`config.mk`:
```
export PLATFORM = asap7
export DESIGN_NAME = ball_dir_ctrl
export DESIGN_NICKNAME = d
export VERILOG_FILES = /design/src/rtl/ball_pkg.sv /design/src/rtl/step_tick.sv /design/src/rtl/ball_dir_ctrl.sv
export SDC_FILE = /design/constraint.sdc
export NUM_CORES = 1
export LEC_CHECK = 0
export ABC_AREA = 1
export BUFFER_PORTS_ARGS = -buffer_cell BUFx2_ASAP7_75t_R
export CAP_MARGIN = 20
export CORE_ASPECT_RATIO = 0.9
export CORE_MARGIN = 0.75
export CORE_UTILIZATION = 60
export CORNER = WC
export CTS_CLUSTER_DIAMETER = 25
export DETAILED_ROUTE_END_ITERATION = 7
export GPL_TIMING_DRIVEN = 0
export HOLD_SLACK_MARGIN = 5.0
export PLACE_DENSITY_LB_ADDON = 0.1
export SLEW_MARGIN = 20
export SYNTH_ARGS = -nofsm -noshare
export SYNTH_HDL_FRONTEND = slang
export SYNTH_SLANG_ARGS = --single-unit
```
`constraint.sdc`:
```
# times in ps, capacitances in fF
create_clock -name clk -period 562 [get_ports clk]
set_input_delay 56.2 -clock clk [delete_from_list [all_inputs] [get_ports clk]]
set_output_delay 56.2 -clock clk [all_outputs]
set_load 2 [all_outputs]
```
`src/rtl/ball_pkg.sv`:
```
// ---------------------------------------------------------------------------
// ball_pkg
// Shared definitions for the ball subsystem: the direction-control state
// encoding and the screen geometry used by the ball position, paddle, brick
// and direction-control blocks.
//
// Geometry constants are 11 bits wide so that coordinate sums such as
// y + BALL_SIZE can be formed without wrapping a 10-bit pixel coordinate.
// ---------------------------------------------------------------------------
package ball_pkg;

  typedef enum logic [2:0] {
    IDLE   = 3'd0,
    RUN    = 3'd1,
    DECIDE = 3'd2,
    MOVE   = 3'd3,
    LOST   = 3'd4
  } state_e;

  // Pixel coordinates as delivered by the position counters.
  localparam int unsigned COORD_W = 10;
  typedef logic [COORD_W-1:0] coord_t;

  // Coordinates widened by one bit for overflow-free sums and compares.
  typedef logic [COORD_W:0] coord_ext_t;

  localparam coord_ext_t X_MAX     = 11'd639; // rightmost pixel column
  localparam coord_ext_t Y_MAX     = 11'd479; // bottom pixel row
  localparam coord_ext_t BALL_SIZE = 11'd4;   // ball edge length
  localparam coord_ext_t PADDLE_Y  = 11'd460; // top row of the paddle
  localparam coord_ext_t PADDLE_W  = 11'd40;  // paddle width

  // Zero-extend a pixel coordinate into the wide arithmetic domain.
  function automatic coord_ext_t ext(input coord_t v);
    return {1'b0, v};
  endfunction

endpackage

```
`src/rtl/step_tick.sv`:
```
// ---------------------------------------------------------------------------
// step_tick
// Free-running divider that paces ball steps. Counts 0..TICK_DIV-1 while
// enabled and wraps to 0 on the terminal count, which it flags with a
// one-cycle pulse. A synchronous clear forces the count back to 0.
//
// Ports:
//   clk     in  system clock, rising edge
//   reset   in  asynchronous, active-high
//   en_i    in  count enable
//   clr_i   in  synchronous clear (takes priority over en_i)
//   tick_o  out terminal-count pulse, high while enabled at TICK_DIV-1
// ---------------------------------------------------------------------------
module step_tick #(
  parameter int unsigned TICK_DIV = 500000
) (
  input  logic clk,
  input  logic reset,
  input  logic en_i,
  input  logic clr_i,
  output logic tick_o
);

  localparam int unsigned CNT_W = (TICK_DIV > 1) ? $clog2(TICK_DIV) : 1;
  localparam logic [CNT_W-1:0] TERM = CNT_W'(TICK_DIV - 1);

  logic [CNT_W-1:0] cnt_q, cnt_d;

  assign tick_o = en_i && (cnt_q == TERM);

  // NOTE: every signal written in always_comb gets a default first so no
  // path leaves it unassigned, which would infer a latch.
  always_comb begin
    cnt_d = cnt_q;
    if (clr_i) begin
      cnt_d = '0;
    end else if (en_i) begin
      cnt_d = tick_o ? '0 : cnt_q + CNT_W'(1);
    end
  end

  // NOTE: sequential state uses non-blocking assignments so every register
  // samples pre-edge values regardless of block evaluation order.
  always_ff @(posedge clk or posedge reset) begin
    if (reset) cnt_q <= '0;
    else       cnt_q <= cnt_d;
  end

endmodule

```
`src/rtl/ball_dir_ctrl.sv`:
```
// ---------------------------------------------------------------------------
// ball_dir_ctrl
// Ball direction controller. Paces ball steps, decides reflections off the
// walls, paddle and bricks once per step, emits the move enable and the
// direction bits consumed by the position counters, and flags a lost ball.
//
// Ports:
//   clk          in   system clock, rising edge
//   reset        in   asynchronous, active-high; clears all state
//   start        in   one-cycle pulse; launches the ball from IDLE
//   x, y         in   current ball left column / top row
//   paddle_x     in   paddle left column
//   brick_hit_x  in   pulse: brick struck on a vertical face
//   brick_hit_y  in   pulse: brick struck on a horizontal face
//   move_en      out  one-cycle pulse; position counters step once
//   x_du         out  x direction (1 = right / increment)
//   y_du         out  y direction (1 = down / increment)
//   lost         out  one-cycle pulse; ball passed the paddle
//   running      out  high while in RUN, DECIDE or MOVE
// ---------------------------------------------------------------------------
module ball_dir_ctrl
  import ball_pkg::*;
#(
  parameter int unsigned TICK_DIV = 500000
) (
  input  logic         clk,
  input  logic         reset,
  input  logic         start,
  input  logic [9:0]   x,
  input  logic [9:0]   y,
  input  logic [9:0]   paddle_x,
  input  logic         brick_hit_x,
  input  logic         brick_hit_y,
  output logic         move_en,
  output logic         x_du,
  output logic         y_du,
  output logic         lost,
  output logic         running
);

  state_e state_q, state_d;
  logic   x_du_q, x_du_d;
  logic   y_du_q, y_du_d;
  logic   brick_x_q, brick_x_d;
  logic   brick_y_q, brick_y_d;
  logic   move_en_q, lost_q, running_q;
  logic   tick;

  // -------------------------------------------------------------------------
  // Step pacing: counts only in RUN; the launch from IDLE restarts the count.
  // -------------------------------------------------------------------------
  step_tick #(
    .TICK_DIV (TICK_DIV)
  ) u_step_tick (
    .clk    (clk),
    .reset  (reset),
    .en_i   (state_q == RUN),
    .clr_i  ((state_q == IDLE) && start),
    .tick_o (tick)
  );

  // -------------------------------------------------------------------------
  // Geometry tests, all in 11-bit arithmetic.
  // -------------------------------------------------------------------------
  coord_ext_t x_e, y_e, px_e, x_far, y_far;

  assign x_e   = ext(x);
  assign y_e   = ext(y);
  assign px_e  = ext(paddle_x);
  assign x_far = x_e + BALL_SIZE;
  assign y_far = y_e + BALL_SIZE;

  logic hit_bottom, hit_paddle, hit_top, hit_right, hit_left;

  assign hit_bottom = y_du_q && (y_far >= Y_MAX);
  // Ball bottom edge sits exactly on the paddle top and the spans overlap.
  assign hit_paddle = y_du_q && (y_far == PADDLE_Y) &&
                      (x_far > px_e) && (x_e < px_e + PADDLE_W);
  assign hit_top    = !y_du_q && (y_e == '0);
  assign hit_right  = x_du_q && (x_far >= X_MAX);
  assign hit_left   = !x_du_q && (x_e == '0);

  // -------------------------------------------------------------------------
  // State machine and direction update.
  // -------------------------------------------------------------------------
  logic x_refl, y_refl;

  always_comb begin
    state_d = state_q;
    x_du_d  = x_du_q;
    y_du_d  = y_du_q;
    x_refl  = 1'b0;
    y_refl  = 1'b0;

    unique case (state_q)
      IDLE: begin
        if (start) begin
          state_d = RUN;
          x_du_d  = 1'b1;
          y_du_d  = 1'b0;
        end
      end

      RUN: begin
        if (tick) state_d = DECIDE;
      end

      DECIDE: begin
        if (hit_bottom) begin
          state_d = LOST;
        end else begin
          state_d = MOVE;

          if (hit_paddle) begin
            y_du_d = 1'b0;
            y_refl = 1'b1;
          end else if (hit_top) begin
            y_du_d = 1'b1;
            y_refl = 1'b1;
          end

          if (hit_right) begin
            x_du_d = 1'b0;
            x_refl = 1'b1;
          end else if (hit_left) begin
            x_du_d = 1'b1;
            x_refl = 1'b1;
          end

          // A brick only flips an axis that a wall or the paddle has not
          // already reflected, so each axis turns at most once per step.
          if (brick_x_q && !x_refl) x_du_d = !x_du_q;
          if (brick_y_q && !y_refl) y_du_d = !y_du_q;
        end
      end

      MOVE:    state_d = RUN;
      LOST:    state_d = IDLE;
      default: state_d = IDLE;
    endcase
  end

  // -------------------------------------------------------------------------
  // Sticky brick flags: captured while the ball is in play, consumed on
  // DECIDE exit, dropped in LOST. A strobe coincident with the clear wins.
  // -------------------------------------------------------------------------
  logic brick_accept, brick_clear;

  assign brick_accept = (state_q == RUN) || (state_q == DECIDE) || (state_q == MOVE);
  assign brick_clear  = (state_q == DECIDE) || (state_q == LOST);

  always_comb begin
    brick_x_d = (brick_accept && brick_hit_x) || (brick_x_q && !brick_clear);
    brick_y_d = (brick_accept && brick_hit_y) || (brick_y_q && !brick_clear);
  end

  // -------------------------------------------------------------------------
  // Registers. Output strobes are registered from the next state so they
  // coincide exactly with the MOVE / LOST cycles.
  // -------------------------------------------------------------------------
  always_ff @(posedge clk or posedge reset) begin
    if (reset) begin
      state_q   <= IDLE;
      x_du_q    <= 1'b1;
      y_du_q    <= 1'b0;
      brick_x_q <= 1'b0;
      brick_y_q <= 1'b0;
      move_en_q <= 1'b0;
      lost_q    <= 1'b0;
      running_q <= 1'b0;
    end else begin
      state_q   <= state_d;
      x_du_q    <= x_du_d;
      y_du_q    <= y_du_d;
      brick_x_q <= brick_x_d;
      brick_y_q <= brick_y_d;
      move_en_q <= (state_d == MOVE);
      lost_q    <= (state_d == LOST);
      running_q <= (state_d == RUN) || (state_d == DECIDE) || (state_d == MOVE);
    end
  end

  assign move_en = move_en_q;
  assign lost    = lost_q;
  assign running = running_q;
  assign x_du    = x_du_q;
  assign y_du    = y_du_q;

endmodule

```
# Word level (Yosys, flattened, before mapping)
# Index checks and enable logic that the tools add are counted.
# totals
in_bits	35
regBits	29
# op_classes
order_cmp	4
add_sub_neg	4
mux	27
n_eq_ne	14
n_reduce_logical	34
# op_table
cell	count
$mux 19	3
$add 10x3->11 const B	2
$logic_not 11->1	2
$add 19x1->19 const B	1
$eq 19x19->1 const B	1
$mux 1	18
$logic_and 1x1->1	15
$eq 3x2->1 const B	4
$pmux 3 s4	1
$add 10x6->11 const B	1
$eq 11x9->1 const B	1
$ge 11x10->1 const B	1
$ge 11x9->1 const B	1
$gt 11x10->1	1
$lt 10x11->1	1
$mux 3	3
$ne 4x4->1 const B	2
$reduce_and 4->1	2
$logic_or 1x1->1	7
$eq 3x1->1 const B	2
$eq 3x3->1 const B	2
$logic_not 1->1	5
$ne 2x2->1 const B	2
$pmux 1 s2	2
2 further kinds	3

# Depth between registers and ports, before layout
# Gate-level depths: netlist of run 1.
# depth
word_depth	13
ltp_mapped	14
ltp_nobuf	13

# Modules after synthesis
# Synthesis of run 1 repeated with hierarchy kept, for this count alone.
# unflattened
cells_unflattened	440
hier_area_um2	50.053
# by_module_without_submodules
module	n_inst	area_per_inst_um2	cells_per_inst
ball_dir_ctrl	1	29.073	275
step_tick	1	20.981	165

# Least setup slack after synthesis of run 1
# No wires, ideal clock.
# synth_path
path_kind	reg-to-reg
from	register u_step_tick.cnt_q[1]
to	register u_step_tick.cnt_q[13]
stages_incl_launch_ff	11
t_arrival_ps	442.1
setup_slack_ps	82.6
t_required_ps	524.7
n_path_buf	0
path_cell_list	DFFASRHQNx1 -> NOR2x2 -> NAND2x1 -> NOR2x1 -> AND3x4 -> AND3x1 -> AND3x1 -> AND3x2 -> NAND2x2 -> OR2x2 -> AOI21x1
# synth_between
elab_chain_len	5
word_cells_on_any_way	6
cone_classes	add/sub (1); eq/ne (1); mux (3); reduce/logical (1)
# synth_rtl
item	line_no	source
from (decl)	step_tick.sv:27	logic [CNT_W-1:0] cnt_q, cnt_d;
from (signal assigned)	step_tick.sv:46	else cnt_q <= cnt_d;
parallel branches: the longest is 2 deep, another holds $add 19x1->19	n/a	
$mux 19 *	step_tick.sv:38	cnt_d = tick_o ? '0 : cnt_q + CNT_W'(1);
$mux 19 *	step_tick.sv:37	end else if (en_i) begin
$mux 19 *	step_tick.sv:35	if (clr_i) begin
# Mark *: on every way between the ends. The select of a mux whose other input is x is not followed.
# A chain may end at the register's enable or synchronous reset.

# Worst setup path after layout of run 1
# layout_path
from	register state_q[0]
to	register u_step_tick.cnt_q[13]
# layout_between
elab_chain_len	5
word_cells_on_any_way	8
cone_classes	eq/ne (1); mux (3); reduce/logical (4)
# layout_rtl
item	line_no	source
from (decl)	ball_dir_ctrl.sv:41	state_e state_q, state_d;
from (signal assigned)	ball_dir_ctrl.sv:172	state_q <= state_d;
$eq 3x1->1	ball_dir_ctrl.sv:57	.en_i (state_q == RUN),
$logic_and 1x1->1	step_tick.sv:29	assign tick_o = en_i && (cnt_q == TERM);
$mux 19	step_tick.sv:38	
$mux 19	step_tick.sv:37	
$mux 19	step_tick.sv:35	
# Several ways; a longest one is shown, not always the timed one. The select of a mux whose other input is x is not followed.

==> results of run 1 <==
[how the worst max path moves through the flow]
stage,startpoint,endpoint,cells past startpoint
2_1_floorplan,u_step_tick.cnt_q[1],u_step_tick.cnt_q[13],10
3_3_place_gp,state_q[0],u_step_tick.cnt_q[13],10
3_5_place_dp,state_q[0],u_step_tick.cnt_q[13],10
4_1_cts,state_q[0],u_step_tick.cnt_q[13],10
5_1_grt,state_q[0],u_step_tick.cnt_q[13],10
6_report,state_q[0],u_step_tick.cnt_q[13],10
[synth_stat cells, drive strengths merged]
cell	count	area, µm²
AOI21	30	3.50
OA211	7	0.816
NOR2	41	3.76
OR3	6	0.525
AND5	3	0.350
INV	87	3.89
OR5	2	0.233
DFFASRHQN	28	10.6
OA21	9	0.919
AND2	12	1.05
TIEHI	1	0.0437
AND4	5	0.510
AOI211	1	0.175
MAJ	4	0.525
OAI21	30	3.50
OR4	4	0.408
NOR3	7	1.12
XOR2	10	1.65
AO21	16	1.43
AO32	2	0.233
XNOR2	2	0.321
OR2	1	0.0875
BUF	22	2.41
AOI221	2	0.408
NAND2	51	4.87
AND3	22	2.17
NAND3	15	2.93
[registers in the layout (all words and copies together), names as in the netlist]
name               count
y_du                   1
brick_x_q              1
move_en                1
running                1
x_du                   1
u_step_tick.cnt_q     19
brick_y_q              1
lost                   1
state_q                2
[power groups by stage]
stage          clock [mW]  combinational, mW  sequential [mW]
2_1_floorplan           0             0.0359           0.0317
3_3_place_gp            0             0.0420           0.0317
3_5_place_dp            0             0.0428           0.0316
4_1_cts            0.0197             0.0429           0.0306
5_1_grt            0.0207             0.0455           0.0306
6_report           0.0191             0.0429           0.0306
[critical path, stage by stage (launching register included)]
cell	delay (ps)
DFFASRHQNx1	125
INVx1	35
AND3x1	43
BUFx3	42
NOR2x1	37
INVx2	35
AND3x1	48
AND3x2	53
NAND2x2	22
OR2x2	39
AOI21x1	17
[final cells by class]
class	count	area, µm²
clock inverter	1	0.0729
timing repair buffer	31	2.39
sequential	28	10.6
tap	62	1.81
tie	28	1.22
multi-input combinational	282	31.5
buffer	22	2.41
fill	453	25.0
inverter	87	3.91
clock buffer	3	0.219
[cells by family after synthesis]
group | after synthesis
compound gates | 97
xor+xnor | 12
fa+ha+maj | 4
buf+inv | 109
flops | 28
other cells | 1
simple gates | 169
[per-stage QoR]
step / util (%) / area (µm²) / std cells / power, mW / hold slack, ps
after global placement: 67.6 / 53.5 / 537 / 0.0737 / 88.7
after CTS: 68.4 / 54.1 / 543 / 0.0932 / 7.51
final: 68.4 / 54.1 / 544 / 0.0926 / 23.4
after floorplan: - / 49.6 / 447 / 0.0676 / 84.3
after detailed placement: 67.9 / 53.7 / 538 / 0.0744 / 87.1
after global routing: 68.4 / 54.1 / 544 / 0.0968 / 16.2
[per-layer routing]
layer | wire [µm] | track usage, % | up-vias
M7 | 0 | 0 | -
M6 | 0 | 0 | 0
M2 | 334 | 24.3 | 1886
M3 | 382 | 18.2 | 171
M1 | - | - | 1437
M4 | 80 | 1.96 | 16
M5 | 10 | 1.16 | 0
==> impl_metrics.ini, run 1 <==
[floorplanning]
core_area_um2 = 79.1
num_rows = 31
dieArea_um2 = 110
die_w_um = 11.0
initial_core_util_pct = 61.3
io_pins = 40
die_h_um = 10.0

[synth]
synth_xor_area_share_pct = 4.06
synth-seq-area-share_pct = 21.9
synth_compound_area_share_pct = 22.7
synth_fa_ha_area_share_pct = 1.08
synth-simple-area-share_pct = 37.2
yosysWarnings = 1
yosysUniqueCellTypes = 39
synth_comb_area_leader = simple AND/OR/NAND/NOR gates
syn_inst = 420
synth_seq_cells = 28
synth.avg_cell_area_um2 = 0.115
synthesis.area_um2 = 48.4

[placement]
routabilityCongestion = 0.559
dp_hpwl_um = 700
portBuffers = 28
place_ws_ps = 53.3

[min_path]
worstHoldEndpoint = brick_y_q
min_from = brick_hit_y
hold_class = input port to register
hold_depth = 3

[critical_path]
r2r_slack_ps = 46
r2r-start = state_q[0]
critPathLaunchType = register
rr_endpoint = u_step_tick.cnt_q[13]
required_ps = 622
end_kind = register
reg2reg_depth = 10
crit_type = register to register
worstPathArrival_ps = 576
crit_fanout = 10

[clocking]
root_buffer = BUFx2
clockBufferDepth = 2
numCtsBuffers = 3
clock_latency_ps = 79
postCtsSetupRepairBufs = 0
tritoncts = built
post_cts_resized = 0
cts_sinks = 28
h-tree-depth = 1
hold_buffers = 1
path_clk_slew_ps = 74

[drt]
dr.pass1.iters = 2
routed_wl_um = 807
drc_errors = 0
ant_nets = 0
vias = 3510
drt-initial-drc-count = 93
routed_via_density = 6.45
post_drt_wl_per_cell_um = 1.48

[job]
maxCapViolCount = 0

[timing]
timing.final.ws_setup_ps = 45.6
period_needed_ps = 516
setup_viol = 0
max_freq_ghz = 1.94
finalSetupTns_ps = 0
hold_viol = 0
maxSlewViolCount = 0
rsz0062_at_grt = false
clock_skew_ps = 9.72
relSlewSlack_pct = 64.0
fin_crit_sh_pct = 91.9
tightest_slew_ps = 115

[power]
p_seq_share_pct = 33.0
pwr-share-comb_pct = 46.3
clkPwrFrac_pct = 20.6
cellPowerDensity_nw_per_um2 = 1710
switching_share_pct = 42.8
peakVddDrop_v = 0.000686
intPower_mw = 0.0523
p_switching_mw = 0.0397
power_leakage_nw = 571

[global_routing]
grt_max_degree = 17
grt_pass1_wl_um = 1400
grt_pass1_vias = 3258
grt_overflow = 0
track_usage_pct = 9.43

[cells_and_area]
final_common_cell = INVx1
fin_nets = 518
drive_gt1_share_pct = 25.7
area_growth_pct = 11.7
n_antenna_cell = 0
final_cell_mix = INVx1 (81), NAND2x1 (44), BUFx2 (44)

[run_status]
status = finished clean
Note: power is estimated with default switching activity, not from simulation.
==> run 2, diff against run 1 <==
--- a/config.mk
+++ b/config.mk
@@ -16,7 +16,7 @@
 export DETAILED_ROUTE_END_ITERATION = 7
 export GPL_TIMING_DRIVEN = 0
 export HOLD_SLACK_MARGIN = 5.0
-export PLACE_DENSITY_LB_ADDON = 0.1
+export PLACE_DENSITY = 0.83
 export SLEW_MARGIN = 20
 export SYNTH_ARGS = -nofsm -noshare
 export SYNTH_HDL_FRONTEND = slang
==> impl_metrics.ini, run 2 (same netlist as run 1, synthesis figures left out) <==
[timing]
finalSetupTns_ps = 0
timing.final.ws_setup_ps = 45.8
rsz0062_at_grt = false
maxSlewViolCount = 0
max_freq_ghz = 1.94
hold_viol = 0
period_needed_ps = 516
tightest_slew_ps = 117
clock_skew_ps = 10.4
fin_crit_sh_pct = 91.8
setup_viol = 0
relSlewSlack_pct = 63.4

[floorplanning]
initial_core_util_pct = 61.3
dieArea_um2 = 110
num_rows = 31
die_h_um = 10.0
core_area_um2 = 79.1
die_w_um = 11.0
io_pins = 40

[power]
intPower_mw = 0.0521
power_mw = 0.0925
p_seq_share_pct = 33.1
p_switching_mw = 0.0398
pwr-share-comb_pct = 46.5
switching_share_pct = 43.0
clkPwrFrac_pct = 20.5
peakVddDrop_v = 0.000783
power_leakage_nw = 569
cellPowerDensity_nw_per_um2 = 1710

[placement]
place_ws_ps = 54.6
placed_area_um2 = 53.6
routabilityCongestion = 0.584
dp_hpwl_um = 713
portBuffers = 28

[global_routing]
grt_overflow = 0
track_usage_pct = 9.54
grt_pass1_vias = 3321
grt_max_degree = 17
grt_pass1_wl_um = 1430

[run_status]
status = finished clean

[critical_path]
crit_type = register to register
crit_fanout = 4
end_kind = register
reg2reg_depth = 10
required_ps = 623
r2r-start = u_step_tick.cnt_q[1]
rr_endpoint = u_step_tick.cnt_q[13]
worstPathArrival_ps = 577
critPathLaunchType = register
r2r_slack_ps = 46

[cells_and_area]
n_antenna_cell = 0
fin_nets = 517
drive_gt1_share_pct = 25.6
multi_input_area_um2 = 31.5
regMostFlops = u_step_tick.cnt_q
final_common_cell = INVx1
fillers = 421
register_area_um2 = 10.6
final_cell_mix = INVx1 (81), NAND2x1 (44), BUFx2 (43)
reg_top3 = u_step_tick.cnt_q: 19 flops, state_q: 2 flops
area_growth_pct = 11.5
largest_register_ffs = 19
fin_area_um2 = 54.0
post-route-util_pct = 68.3

[clocking]
h-tree-depth = 1
cts_sinks = 28
tritoncts = built
root_buffer = BUFx2
clockBufferDepth = 2
numCtsBuffers = 3
path_clk_slew_ps = 76
clock_latency_ps = 79

[job]
maxCapViolCount = 0

[drt]
dr.pass1.iters = 4
ant_nets = 0
drc_errors = 0
drt-initial-drc-count = 64
routed_wl_um = 823
routed_via_density = 6.57
post_drt_wl_per_cell_um = 1.52
vias = 3569

[min_path]
hold_class = input port to async pin
-- run 2: worst max-delay path by stage --
stage	end	cells after the start	slack [ps]	startpoint
after floorplan	u_step_tick.cnt_q[13]	10	83	u_step_tick.cnt_q[1]
after global placement	u_step_tick.cnt_q[13]	10	58	state_q[0]
after detailed placement	u_step_tick.cnt_q[13]	10	55	u_step_tick.cnt_q[1]
after CTS	u_step_tick.cnt_q[13]	10	49	u_step_tick.cnt_q[1]
after global routing	u_step_tick.cnt_q[13]	10	27	u_step_tick.cnt_q[1]
final	u_step_tick.cnt_q[13]	10	46	u_step_tick.cnt_q[1]
-- run 2: cell type report --
type	count	share of cell area [%]
clock buffers	3	0.405
flip-flops and latches	28	19.7
plain buffers	22	4.45
multi-input cells	282	58.3
tie cells	28	2.27
inverters	87	7.24
clock inverters	1	0.135
well taps	62	3.35
repair buffers	30	4.18
-- run 2: timing repair --
item,4_1_cts,5_1_grt
setup buffers,0,0
gates resized for setup,0,0
setup endpoints to repair,0,0
hold endpoints to repair,14,0
hold buffers,1,0
-- run 2: through the flow --
| stage | hold WS [ps] | instances |
|---|---|---|
| finish | 6.86 | 543 |
| global route | 7.73 | 543 |
| CTS | 8.87 | 543 |
| detailed placement | 87.4 | 538 |
| global placement | 89.1 | 537 |
| floorplan | 84.3 | 447 |
-- run 2: worst max-delay path, stage by stage, from the launching register on --
cell	delay (ps)
DFFASRHQNx1	128
NOR2x2	30
NAND2x1	27
NOR2x1	33
AND3x4	48
AND3x1	50
AND3x1	50
AND3x2	54
NAND2x2	22
OR2x2	39
AOI21x1	17
-- run 2: layer usage --
layer | vias up | GRT usage (%) | wire [µm] | share of wire [%]
M7 | - | 0 | 0 | 0
M6 | 0 | 0 | 0 | 0
M5 | 0 | 1.35 | 17 | 2.1
M4 | 17 | 1.45 | 70 | 8.5
M3 | 186 | 18.5 | 385 | 47
M2 | 1931 | 24.9 | 350 | 43
M1 | 1435 | - | - | -
-- run 2: power groups by stage --
stage / clock (mW) / combinational (mW) / sequential [mW]
after floorplan: 0 / 0.0359 / 0.0317
after global placement: 0 / 0.0419 / 0.0317
after detailed placement: 0 / 0.0428 / 0.0316
after CTS: 0.0192 / 0.0430 / 0.0306
after global routing: 0.0205 / 0.0452 / 0.0306
final: 0.0189 / 0.0430 / 0.0306
==> run 3, diff against run 2 <==
--- a/config.mk
+++ b/config.mk
@@ -9,7 +9,6 @@
 export BUFFER_PORTS_ARGS = -buffer_cell BUFx2_ASAP7_75t_R
 export CAP_MARGIN = 20
 export CORE_ASPECT_RATIO = 0.9
-export CORE_MARGIN = 0.75
 export CORE_UTILIZATION = 60
 export CORNER = WC
 export CTS_CLUSTER_DIAMETER = 25
==> impl_metrics.ini, run 3 (same netlist as run 1, synthesis figures left out) <==
[cells_and_area]
fin_nets = 517
multi_input_area_um2 = 31.5
area_growth_pct = 11.5
regMostFlops = u_step_tick.cnt_q
n_antenna_cell = 0
final_common_cell = INVx1
drive_gt1_share_pct = 25.6
reg_top3 = u_step_tick.cnt_q: 19 flops, state_q: 2 flops
largest_register_ffs = 19
register_area_um2 = 10.6
fillers = 419
final_cell_mix = INVx1 (81), NAND2x1 (44), BUFx2 (43)

[critical_path]
r2r_slack_ps = 43
r2r-start = u_step_tick.cnt_q[1]
critical_path.top_delay_family = simple AND/OR/NAND/NOR gates
startpoint = u_step_tick.cnt_q[1]
crit_fanout = 4
required_ps = 622
crit_chain = NOR2x2 -> NAND2x1 -> NOR2x1 -> AND3x4 -> AND3x1 -> AND3x1 -> AND3x2 -> NAND2x2 -> OR2x2 -> AOI21x1
crit_type = register to register
crit_path_top_delay_cell = DFFASRHQNx1
crit_path_max_incr_delay_ps = 129
rr_endpoint = u_step_tick.cnt_q[13]
reg2reg_depth = 10
worst-path-buf-inv = 0
critPathLaunchType = register
cpMostUsedCell = AND3x1
cp_num_cells = 10
worstPathArrival_ps = 580
end_kind = register

[drt]
routed_via_density = 6.53
drt-initial-drc-count = 79
drc_errors = 0
wl_m4_um = 83
routed_wl_um = 847
m3_length_um = 404
post_drt_wl_per_cell_um = 1.56
dr.pass1.iters = 3
vias = 3545
ant_nets = 0
drt-m2-wl_um = 348
top_layer = M5

[floorplanning]
die_w_um = 11.5
core_area_um2 = 78.6
die_h_um = 10.5
num_rows = 31
io_pins = 40
initial_core_util_pct = 61.6
dieArea_um2 = 121

[global_routing]
grt_pass1_wl_um = 1440
grt_overflow = 0
track_usage_pct = 8.83
grt_pass1_vias = 3245
grt_max_degree = 17

[timing]
setup_viol = 0
period_needed_ps = 519
maxSlewViolCount = 0
tightest_slew_ps = 117
hold_viol = 0
finalSetupTns_ps = 0
fin_crit_sh_pct = 92.4
relSlewSlack_pct = 63.4
rsz0062_at_grt = false
max_freq_ghz = 1.93
clock_skew_ps = 13.0

[run_status]
status = finished clean

[power]
switching_share_pct = 43.0
clkPwrFrac_pct = 20.4
p_seq_share_pct = 33.1
power_leakage_nw = 569
intPower_mw = 0.0521
p_switching_mw = 0.0397
pwr-share-comb_pct = 46.5
cellPowerDensity_nw_per_um2 = 1710
power_mw = 0.0924
peakVddDrop_v = 0.00100

[clocking]
h-tree-depth = 1
tritoncts = built
post_cts_resized = 0
cts_sinks = 28
path_clk_slew_ps = 78
root_buffer = BUFx2
clockBufferDepth = 2
numCtsBuffers = 3
clock_latency_ps = 80

[placement]
routabilityCongestion = 0.562
dp_hpwl_um = 734
portBuffers = 28

[min_path]
hold_class = input port to async pin

[job]
maxCapViolCount = 0
## run 3: cell counts in the layout (fill, tap and decap cells not counted)
No cell type changed its count.
## run 3: timing repair
| action | 4_1_cts | 5_1_grt |
|---|---|---|
| endpoints found under the hold margin | 14 | 0 |
| setup buffers | 0 | 0 |
| hold buffers | 1 | 0 |
## run 3: how the worst max path moves through the flow
stage / end / slack, ps
global route: u_step_tick.cnt_q[13] / 22
finish: u_step_tick.cnt_q[13] / 43
floorplan: u_step_tick.cnt_q[13] / 83
CTS: u_step_tick.cnt_q[13] / 44
detailed placement: u_step_tick.cnt_q[13] / 50
global placement: u_step_tick.cnt_q[13] / 58
## run 3: layout make-up
type	count	share of cell area (%)
multi-input cells	282	58.3
flip-flops and latches	28	19.7
inverters	87	7.24
plain buffers	22	4.45
repair buffers	30	4.18
well taps	62	3.35
tie cells	28	2.27
clock buffers	3	0.405
clock inverters	1	0.135
## run 3: routing by layer
layer | track usage, % | up-vias
M7 | 0 | -
M6 | 0 | 0
M5 | 0.976 | 0
M4 | 1.80 | 11
M3 | 17.1 | 184
M2 | 22.9 | 1916
M1 | - | 1434
## run 3: tightest hold or removal path, cell delays in order
cell	delay (ps)
BUFx2	23
BUFx2	28
INVx2	41
## run 3: through the flow
stage / hold slack (ps) / setup WS (ps) / cells / cell area (µm²) / util [%]
2_1_floorplan: 84.3 / 82.6 / 447 / 49.6 / -
3_3_place_gp: 89.1 / 57.7 / 537 / 53.5 / 68.0
3_5_place_dp: 86.7 / 49.7 / 538 / 53.6 / 68.2
4_1_cts: 9.09 / 43.9 / 543 / 54.0 / 68.7
5_1_grt: 7.27 / 21.7 / 543 / 54.0 / 68.7
6_report: 5.39 / 42.7 / 543 / 54.0 / 68.7
## run 3: power groups by stage
stage	Combinational (mW)	Clock [mW]	Sequential (mW)
after floorplan	0.0359	0	0.0317
after global placement	0.0420	0	0.0317
after detailed placement	0.0429	0	0.0316
after CTS	0.0430	0.0189	0.0306
after global routing	0.0454	0.0198	0.0306
final	0.0430	0.0188	0.0306
